--- config.mk ---
export PLATFORM = asap7
export DESIGN_NAME = fp_add_sched
export DESIGN_NICKNAME = d
export VERILOG_FILES = /design/src/rtl/fp_add_sched.sv
export SDC_FILE = /design/constraint.sdc
export NUM_CORES = 1
export LEC_CHECK = 0
export BUFFER_PORTS_ARGS = -buffer_cell BUFx2_ASAP7_75t_R
export CAP_MARGIN = 5
export CORE_MARGIN = 1.2
export CORE_UTILIZATION = 35
export CORNER = WC
export DETAILED_ROUTE_END_ITERATION = 6
export GPL_TIMING_DRIVEN = 0
export HOLD_SLACK_MARGIN = 6.0
export PLACE_DENSITY_LB_ADDON = 0.2
export SYNTH_ARGS = -nofsm -noshare
export SYNTH_HDL_FRONTEND = slang
export SYNTH_SLANG_ARGS = --single-unit
--- constraint.sdc ---
# times in ps, capacitances in fF
create_clock -name clk -period 600 [get_ports clk]
set_input_delay 0 -clock clk [delete_from_list [all_inputs] [get_ports clk]]
set_output_delay 0 -clock clk [all_outputs]
set_load 0.5 [all_outputs]
--- src/rtl/fp_add_sched.sv ---
// Round-robin scheduler sharing one fixed-latency, non-stallable adder among NREQ requesters.
// A tag pipeline tracks which requester owns each result as it leaves the adder.
module fp_add_sched #(
   parameter int unsigned N    = 16,
   parameter int unsigned NREQ = 4,
   parameter int unsigned LAT  = 3
) (
   input  logic              clk,
   input  logic              rst_n,
   input  logic              en,
   input  logic [NREQ-1:0]   req_valid,
   output logic [NREQ-1:0]   req_ready,
   input  logic [NREQ*N-1:0] req_a,
   input  logic [NREQ*N-1:0] req_b,
   output logic [N-1:0]      add_a,
   output logic [N-1:0]      add_b,
   input  logic [N-1:0]      add_result,
   output logic [NREQ-1:0]   resp_valid,
   output logic [N-1:0]      resp_data,
   output logic              busy,
   output logic [15:0]       issue_cnt
);

   localparam int unsigned PW = (NREQ > 1) ? $clog2(NREQ) : 1;
   localparam int unsigned CW = $clog2(LAT + 1);

   logic [PW-1:0]  ptr_q, ptr_d;
   logic [LAT-1:0] tag_v_q;
   logic [PW-1:0]  tag_i_q [LAT];
   logic [CW-1:0]  inflight_q, inflight_d;
   logic [15:0]    issue_cnt_q;

   logic           gnt_any;
   logic [PW-1:0]  gnt_idx;
   logic [PW-1:0]  cand;
   logic           resp_due;

   // Ascending search from ptr; the first valid requester found wins.
   always_comb begin
      gnt_any   = 1'b0;
      gnt_idx   = '0;
      cand      = '0;
      req_ready = '0;
      for (int unsigned k = 0; k < NREQ; k++) begin
         cand = PW'((32'(ptr_q) + k) % NREQ);
         if (en && !gnt_any && req_valid[cand]) begin
            gnt_any = 1'b1;
            gnt_idx = cand;
         end
      end
      if (gnt_any) req_ready[gnt_idx] = 1'b1;
   end

   assign add_a = gnt_any ? req_a[gnt_idx*N +: N] : '0;
   assign add_b = gnt_any ? req_b[gnt_idx*N +: N] : '0;

   assign resp_due = tag_v_q[LAT-1];

   always_comb begin
      resp_valid = '0;
      if (resp_due) resp_valid[tag_i_q[LAT-1]] = 1'b1;
   end

   assign resp_data = resp_due ? add_result : '0;

   always_comb begin
      ptr_d = ptr_q;
      if (gnt_any) ptr_d = (gnt_idx == PW'(NREQ - 1)) ? '0 : gnt_idx + PW'(1);
   end

   always_comb begin
      inflight_d = inflight_q;
      if (gnt_any && !resp_due)      inflight_d = inflight_q + CW'(1);
      else if (!gnt_any && resp_due) inflight_d = inflight_q - CW'(1);
   end

   // Tags shift every cycle, independent of en, so drained results always surface.
   always_ff @(posedge clk or negedge rst_n) begin
      if (!rst_n) begin
         ptr_q       <= '0;
         tag_v_q     <= '0;
         inflight_q  <= '0;
         issue_cnt_q <= '0;
         for (int unsigned i = 0; i < LAT; i++) tag_i_q[i] <= '0;
      end else begin
         ptr_q      <= ptr_d;
         inflight_q <= inflight_d;
         tag_v_q[0] <= gnt_any;
         tag_i_q[0] <= gnt_idx;
         for (int unsigned i = 1; i < LAT; i++) begin
            tag_v_q[i] <= tag_v_q[i-1];
            tag_i_q[i] <= tag_i_q[i-1];
         end
         if (gnt_any) issue_cnt_q <= issue_cnt_q + 16'd1;
      end
   end

   assign busy      = (inflight_q != '0);
   assign issue_cnt = issue_cnt_q;

endmodule

### Word-level counts from Yosys, hierarchy flattened

Cells that the tools add are included.

| operators by class | value |
|---|---|
| reductions and logical operators | 18 |
| muxes and demuxes | 28 |
| add/subtract/negate cells | 7 |
| equality and inequality tests | 1 |
| magnitude comparators | 8 |
| shift-type cells | 2 |

Operator list:

| kind | number |
|---|---|
| indexed part select 64 x 7 -> 16 bit | 2 |
| two-way mux 16 bit | 3 |
| < comparator 2 x 3 -> 1 bit (second input constant) | 6 |
| adder 16 x 1 -> 16 bit (second input constant) | 1 |
| two-way mux 2 bit | 7 |
| logical AND 1 bit | 11 |
| two-way mux 1 bit | 10 |
| binary-select mux 1 bit (select 2 bit) | 4 |
| two-way mux 4 bit | 2 |
| adder 2 x 1 -> 2 bit (second input constant) | 3 |
| zero test 1 bit | 5 |
| adder 2 bit (second input constant) | 2 |
| demux 1 bit (select 2 bit) | 2 |
| >= comparator 2 x 1 -> 1 bit (second input constant) | 2 |
| nonzero test 2 bit | 2 |
| equality test 2 bit (second input constant) | 1 |
| subtractor 2 x 1 -> 2 bit (second input constant) | 1 |

| word-level totals | value |
|---|---|
| input bits | 151 |
| register bits | 29 |
| output and inout bits | 73 |

### Longest topological paths before layout

Gate-level depths: netlist of the first run.

| depth | value |
|---|---|
| depth after elaboration | 21 |
| gate-level depth with buffers | 13 |

### Worst setup path after synthesis of the first run

OpenSTA, ideal clock, no wires.

| timing path | value |
|---|---|
| kind | flip-flop to output port |
| start point | reg ptr_q[0] |
| end point | out add_a[10] |
| setup slack | 44.4 ps |
| arrival time | 555.6 ps |
| stages on the path, launching flop included | 13 |
| data required time | 600.0 ps |
| buffers on the path | 3 |
| cells stage by stage | DFFASRHQNx1 -> BUFx6f -> AND2x2 -> AO21x1 -> AOI22x1 -> OA21x2 -> NOR2x1 -> AOI21x1 -> INVx3 -> BUFx3 -> OR3x1 -> OA211x2 -> BUFx3 |

| on the way | value |
|---|---|
| longest elaborated chain between the ends | 18 |

Ends and longest elaborated chain:

| element | RTL line | text |
|---|---|---|
| from (decl) | 27 | `logic [PW-1:0] ptr_q, ptr_d;` |
| from (signal assigned) | 86 | `ptr_q <= ptr_d;` |
| binary-select mux 1 bit (select 2 bit) | 46 | `if (en && !gnt_any && req_valid[cand]) begin` |
| two-way mux 1 bit (implied by the code) | 46 |  |
| logical AND 1 bit | 46 |  |
| two-way mux 1 bit | 46 |  |
| zero test 1 bit | 46 |  |
| logical AND 1 bit (2 in series) | 46 |  |
| two-way mux 1 bit | 46 |  |
| zero test 1 bit | 46 |  |
| logical AND 1 bit (2 in series) | 46 |  |
| two-way mux 1 bit | 46 |  |
| zero test 1 bit | 46 |  |
| logical AND 1 bit (2 in series) | 46 |  |
| two-way mux 2 bit | 46 |  |
| indexed part select 64 x 7 -> 16 bit | 54 | `assign add_a = gnt_any ? req_a[gnt_idx*N +: N] : '0;` |
| two-way mux 16 bit * | 54 |  |
| to (decl) | 15 | `output logic [N-1:0] add_a,` |

Mark *: on every way between the ends. The rest lies on a longest branch, timed or not. The select of a mux whose other input is x is not followed.

### Worst setup path in the final report of the first run

| timing path | value |
|---|---|
| start point | reg ptr_q[0] |
| end point | out add_b[11] |

| on the way | value |
|---|---|
| longest elaborated chain between the ends | 18 |

Ends and longest elaborated chain:

| element | RTL line | text |
|---|---|---|
| binary-select mux 1 bit (select 2 bit) | 46 |  |
| two-way mux 1 bit (implied by the code) | 46 |  |
| logical AND 1 bit | 46 |  |
| two-way mux 1 bit | 46 |  |
| zero test 1 bit | 46 |  |
| logical AND 1 bit (2 in series) | 46 |  |
| two-way mux 1 bit | 46 |  |
| zero test 1 bit | 46 |  |
| logical AND 1 bit (2 in series) | 46 |  |
| two-way mux 1 bit | 46 |  |
| zero test 1 bit | 46 |  |
| logical AND 1 bit (2 in series) | 46 |  |
| two-way mux 2 bit | 46 |  |
| indexed part select 64 x 7 -> 16 bit | 55 | `assign add_b = gnt_any ? req_b[gnt_idx*N +: N] : '0;` |
| two-way mux 16 bit * | 55 |  |
| to (decl) | 16 | `output logic [N-1:0] add_b,` |

Marked as above.

==> results of run 1 <==
cell type report:
cell class,count,area share
clock buffer,6,0.00984
inverter,33,0.0211
tap,84,0.0337
tie,29,0.0175
buffer,27,0.0554
sequential,29,0.151
multi-input combinational,292,0.417
clock inverter,2,0.00201
timing repair buffer,260,0.291
worst paths after layout:
kind                            endpoint  depth (start not counted)  slack (ps)       start
max in group asynchronous     tag_v_q[2]                          4         534       rst_n
min reg2reg                   tag_i_q[0]                          1          66  tag_i_q[2]
min in group clk                ptr_q[0]                          4          26          en
max                            add_b[11]                         14         -81    ptr_q[0]
min                        issue_cnt[12]                          4          21       rst_n
max reg2reg                     ptr_q[1]                         14          23    ptr_q[0]
through the flow:
| step | cell area [um^2] | hold WS, ps | setup WS [ps] | TNS (ps) | util |
|---|---|---|---|---|---|
| after floorplan | 48.0 | -28.2 | 44.4 | 0 | - |
| after global placement | 66.7 | 44.0 | -30.9 | -784 | 0.511 |
| after detailed placement | 66.7 | 43.9 | -33.9 | -880 | 0.511 |
| after CTS | 70.2 | 22.5 | -86.1 | -2595 | 0.538 |
| after global routing | 72.6 | 29.9 | -97.3 | -2780 | 0.556 |
| final | 72.6 | 21.2 | -80.6 | -2194 | 0.556 |
worst min-delay path, delay by kind of cell:
family,cells,cell delay (ps)
buffers and inverters,4,150
cells in the final DEF (no fill, tap or decap), drive strengths merged, types with 4 or more instances in the layout:
cell type,count
AO21,40
OR4,6
OR2,4
BUF,293
OA211,33
AND3,4
DFFASRHQN,29
AND2,128
OR3,40
TIEHI,29
INV,35
XNOR2,16
kinds of logic (layout without fill, tap and decap cells):
family	Yosys count	count (layout)
AOI/OAI and AO/OA	88	88
xor gates and xnor gates	16	16
buffers and inverters	92	328
DFF	29	29
other	1	29
and+or+nand+nor	188	188
sequential cells by signal, summed over array words and instances, names as in the netlist:
name        cells
ptr_q           2
tag_v_q         3
tag_i_q         6
issue_cnt      16
inflight_q      2
metal layers:
metal	share of wire	GRT usage
M2	0.32	0.152
M3	0.43	0.163
M4	0.16	0.0702
M5	0.087	0.0478
M6	0	0
M7	0	0
timing repair:
| action | CTS | global route |
|---|---|---|
| hold buffers | 3 | 0 |
| setup buffers | 15 | 13 |
| hold endpoints to repair | 29 | 0 |
| resized for setup | 55 | 83 |
| cloned | 1 | 6 |
| setup endpoints to repair | 36 | 36 |
| pin swaps | 9 | 23 |
power breakdown:
part           internal, uW  switching [uW]  total (uW)
sequential             65.0            11.9        77.0
combinational           334             192         527
clock                  18.2            15.6        33.9
==> flow_metrics.py, run 1 <==
metrics = {
    "pwr": {
        "power.density_mw_per_mm2": 8790,
        "p_leak_uw": 0.972,
        "p_total_uw": 638,
        "ir_drop_uv": 2940,
    },
    "flow_run": {
        "drv_cap": 0,
    },
    "final_layout": {
        "drive_gt1_frac": 0.715,
        "antennaDiodeCount": 0,
        "fillers": 752,
        "syn_to_final_growth_pct": 55.2,
        "seq_area_um2": 11.0,
        "multi_input_area_um2": 30.3,
        "layoutNonFillerInstCount": 762,
        "fin_nets": 828,
    },
    "drt": {
        "dr.pass1.iters": 4,
        "m4WireLength_um": 240,
        "drc_errors": 0,
        "wire_per_inst_um": 1.93,
        "ant_nets": 0,
        "wl_m3_um": 633,
        "m2Wirelength_um": 466,
        "drt-total-wl_um": 1470,
        "via_per_inst": 5.96,
        "num_vias": 4539,
        "drtIter0Drc": 76,
    },
    "synth": {
        "yosys_warnings": 1,
        "avgSynthCellArea_um2": 0.113,
        "async_flop_share": 1.00,
        "synth_top_area_frac": 0.238,
        "synth_area_leaders": "AND2x2, DFFASRHQNx1, OA211x2, AO21x1, OR3x1",
        "synthFlopType": "DFFASRHQNx1",
        "synth_comb_area_leader": "simple AND/OR/NAND/NOR gates",
        "synth_most_common_cell": "AND2x2",
        "synth.largest_area_cell": "AND2x2",
        "synth_fa_ha_area_frac": 0,
        "netlist_instances": 414,
        "synth_cell_types": 30,
        "synth-seq-area-share": 0.235,
        "synth_xor_area_frac": 0.0549,
        "synth-compound-area-share": 0.203,
        "synth_area_um2": 46.8,
        "synth.cells.most_frequent": "AND2x2, AO21x1, OR3x1",
        "synth-simple-area-share": 0.355,
        "ys_seq_elements": 29,
    },
    "grt": {
        "track_usage": 0.0872,
        "grt_max_degree": 30,
        "first_global_vias": 4670,
        "grt-ovfl-total": 0,
        "grt_pass1_wl_um": 2190,
    },
    "worst_setup_path": {
        "path_delay_family": "compound AO/OA/AOI/OAI gates",
        "cp-start-kind": "flip-flop",
        "crit_path_cell_trace": "BUFx6f, AND2x4, AO21x1, AO22x2, AO31x2, AOI211x1, INVx2, BUFx6f, BUFx12f, BUFx12f, AND2x2, OR3x1, OA211x2, BUFx3",
        "cp.required_ps": 600,
        "cp.arrival_ps": 681,
        "cp_slowest_cell": "DFFASRHQNx1",
        "worst-path-buf-inv": 6,
        "critPathMaxStageDelay_ps": 95,
        "crit_path_end_kind": "output pin",
        "critical_path.max_fanout": 7,
        "critical_path_class": "reg2out",
    },
    "floorplan": {
        "dieArea_um2": 195,
        "die_h_um": 14.0,
        "num_io_pins": 224,
        "dieWidth_um": 14.0,
        "start_util": 0.358,
        "core_area_um2": 130,
        "row_count": 42,
    },
    "timing": {
        "rsz0062_at_grt": "true",
        "period_minus_slack_ps": 681,
        "fin_ws_ps": -80.6,
        "slew_headroom": 0.418,
        "fin_crit_sh": 1.13,
        "drv_slew": 0,
        "clock-skew-final_ps": 4.88,
        "setup_violations": 33,
        "hold_viol": 0,
        "fmax_ghz": 1.47,
        "worstMarginPinSlew_ps": 186,
    },
    "placed_design": {
        "dp_hpwl_um": 1190,
        "place.gp.congestion": 0.542,
        "port_buffers": 223,
        "numPlacedInstances": 749,
    },
    "clock_network": {
        "cts_buffers": 5,
        "cts_sinks": 29,
        "cts_root_buf": "BUFx4",
        "clk_pin_slew_ps": 31,
        "tritoncts": "built",
        "clk_latency_ps": 77,
        "htree_levels": 2,
        "clockBufferDepth": 2,
    },
    "worst_hold_path": {
        "hold_path.class": "in2async",
    },
    "outcome": {
        "violations": "negative setup slack",
        "status": "finished with violations",
    },
}
No activity file was read; power rests on OpenSTA's default activity.
==> run 2: changes to the inputs <==
- CORE_MARGIN: 1.2 -> not set
==> run 2 against run 1 <==
Net effect:
- the flow still finishes with violations (negative setup slack)
- sequential power increased by 0.8%
- cell area increased by 1.5%
- via count increased by 0.48%
- worst hold slack improved by 1.0 ps
- register-to-register slack about the same
- die area decreased by 5.6%
- routed wire length about the same
- clock power about the same
- total power increased by 3.8%
- critical path depth decreased by 1
- setup slack improved by 8.4 ps
- critical endpoint is now add_a[6]
- largest cell class unchanged
- largest power group unchanged
==> flow_metrics.py, run 2 (synthesized netlist as in run 1, its figures left out) <==
metrics = {
    "timing": {
        "hold_viol": 0,
        "worstMarginPinSlew_ps": 193,
        "rsz0062_at_grt": "true",
        "fin_crit_sh": 1.12,
        "drv_slew": 0,
        "setup_violations": 33,
        "fmax_ghz": 1.49,
        "worst_hold_slack_ps": 22.2,
        "period_minus_slack_ps": 672,
        "fin_ws_ps": -72.2,
        "clock-skew-final_ps": 4.60,
        "slew_headroom": 0.397,
    },
    "clock_network": {
        "htree_levels": 2,
        "cts_sinks": 29,
        "clockBufferDepth": 2,
        "cts_root_buf": "BUFx4",
        "cts_buffers": 5,
        "clk_latency_ps": 77,
        "tritoncts": "built",
        "clk_pin_slew_ps": 30,
    },
    "worst_setup_path": {
        "cpMostUsedCell": "BUFx6f",
        "critical_path.max_fanout": 7,
        "cp.arrival_ps": 672,
        "crit_path_cell_trace": "BUFx6f, AND2x4, AO21x1, AO22x2, AO31x2, AOI211x1, INVx2, BUFx6f, BUFx12f, AND2x2, OR3x1, OA211x2, BUFx3",
        "critPathMaxStageDelay_ps": 95,
        "critical_path_class": "reg2out",
        "crit_start": "ptr_q[0]",
        "r2r_start": "ptr_q[0]",
        "cp_slowest_cell": "DFFASRHQNx1",
        "crit_path_end_kind": "output pin",
        "cp-start-kind": "flip-flop",
        "r2r_cells": 14,
        "cp.required_ps": 600,
    },
    "worst_hold_path": {
        "hold_path.class": "in2async",
    },
    "floorplan": {
        "row_count": 42,
        "core_area_um2": 130,
        "die_h_um": 13.6,
        "num_io_pins": 224,
        "dieWidth_um": 13.6,
        "dieArea_um2": 184,
        "start_util": 0.358,
    },
    "outcome": {
        "violations": "negative setup slack",
        "status": "finished with violations",
    },
    "final_layout": {
        "largest_reg_flops": 16,
        "fin_nets": 831,
        "final_cell_mix": "BUFx2, AND2x2, OR3x1, BUFx3, AO21x1",
        "drive_gt1_frac": 0.717,
        "finish.utilization": 0.565,
        "final_common_cell": "BUFx2",
        "antennaDiodeCount": 0,
        "syn_to_final_growth_pct": 57.6,
    },
    "placed_design": {
        "place.gp.congestion": 0.555,
        "dp_hpwl_um": 1150,
        "port_buffers": 223,
    },
    "drt": {
        "m4WireLength_um": 222,
        "via_per_inst": 5.96,
        "wl_m3_um": 658,
        "wire_per_inst_um": 1.92,
        "drc_errors": 0,
        "num_vias": 4561,
        "drt-total-wl_um": 1470,
        "drtIter0Drc": 77,
        "m2Wirelength_um": 481,
        "dr.pass1.iters": 2,
        "ant_nets": 0,
    },
    "pwr": {
        "ir_drop_uv": 2640,
        "p_total_uw": 663,
        "power.density_mw_per_mm2": 8990,
        "p_leak_uw": 1.01,
    },
    "flow_run": {
        "drv_cap": 0,
    },
    "grt": {
        "grt_max_degree": 30,
        "grt-ovfl-total": 0,
        "first_global_vias": 4716,
        "grt_pass1_wl_um": 2240,
        "track_usage": 0.0954,
    },
}
[run 2: what timing repair did]
item / CTS / global route
pin swaps: 21 / 11
endpoints found under the setup margin: 36 / 37
gates cloned: 10 / 1
setup buffers: 21 / 7
resized for setup: 143 / 25
hold buffers: 3 / 0
endpoints found under the hold margin: 29 / 0
[run 2: per-stage QoR]
step | instances | worst slack [ps] | instance area [um^2] | setup TNS (ps)
floorplan | 442 | 44.4 | 48.0 | 0
global placement | 749 | -33.0 | 66.7 | -874
detailed placement | 749 | -36.0 | 66.7 | -893
CTS | 759 | -67.5 | 72.2 | -2022
global route | 765 | -96.0 | 73.7 | -3022
finish | 765 | -72.2 | 73.7 | -2168
[run 2: final timing paths]
check,end,slack [ps]
max in group asynchronous,inflight_q[1],532
max reg2reg,ptr_q[1],23
min reg2reg,tag_i_q[1],67
min in group clk,ptr_q[0],24
max,add_a[6],-72
min,issue_cnt[14],22
[run 2: per-layer routing]
layer / track usage / vias to the layer above
M4: 0.0658 / 106
M2: 0.175 / 2281
M3: 0.190 / 333
M6: 0 / 0
M5: 0.0388 / 2
M7: 0 / -
M1: - / 1839
[run 2: critical path: cells and delay by family (launching register included)]
family	cells	cell delay (ps)
AND/OR/NAND/NOR	3	105
buffers and inverters	5	172
AO/OA/AOI/OAI	5	218
flip-flops	1	95
[run 2: layout make-up]
class                   count  area [um^2]
repair buffers            263         21.8
flip-flops and latches     29         11.0
plain buffers              27         4.02
inverters                  33         1.53
well taps                  84         2.45
tie cells                  29         1.27
multi-input cells         292         30.8
clock inverters             2        0.146
fillers                   725         56.7
clock buffers               6        0.714
[run 2: where the power goes]
| group | leakage (uW) | internal (uW) | switching, uW |
|---|---|---|---|
| registers | 0.0701 | 65.0 | 12.5 |
| clock network | 0.0146 | 18.3 | 15.9 |
| logic | 0.922 | 350 | 200 |
| total | 1.01 | 434 | 228 |
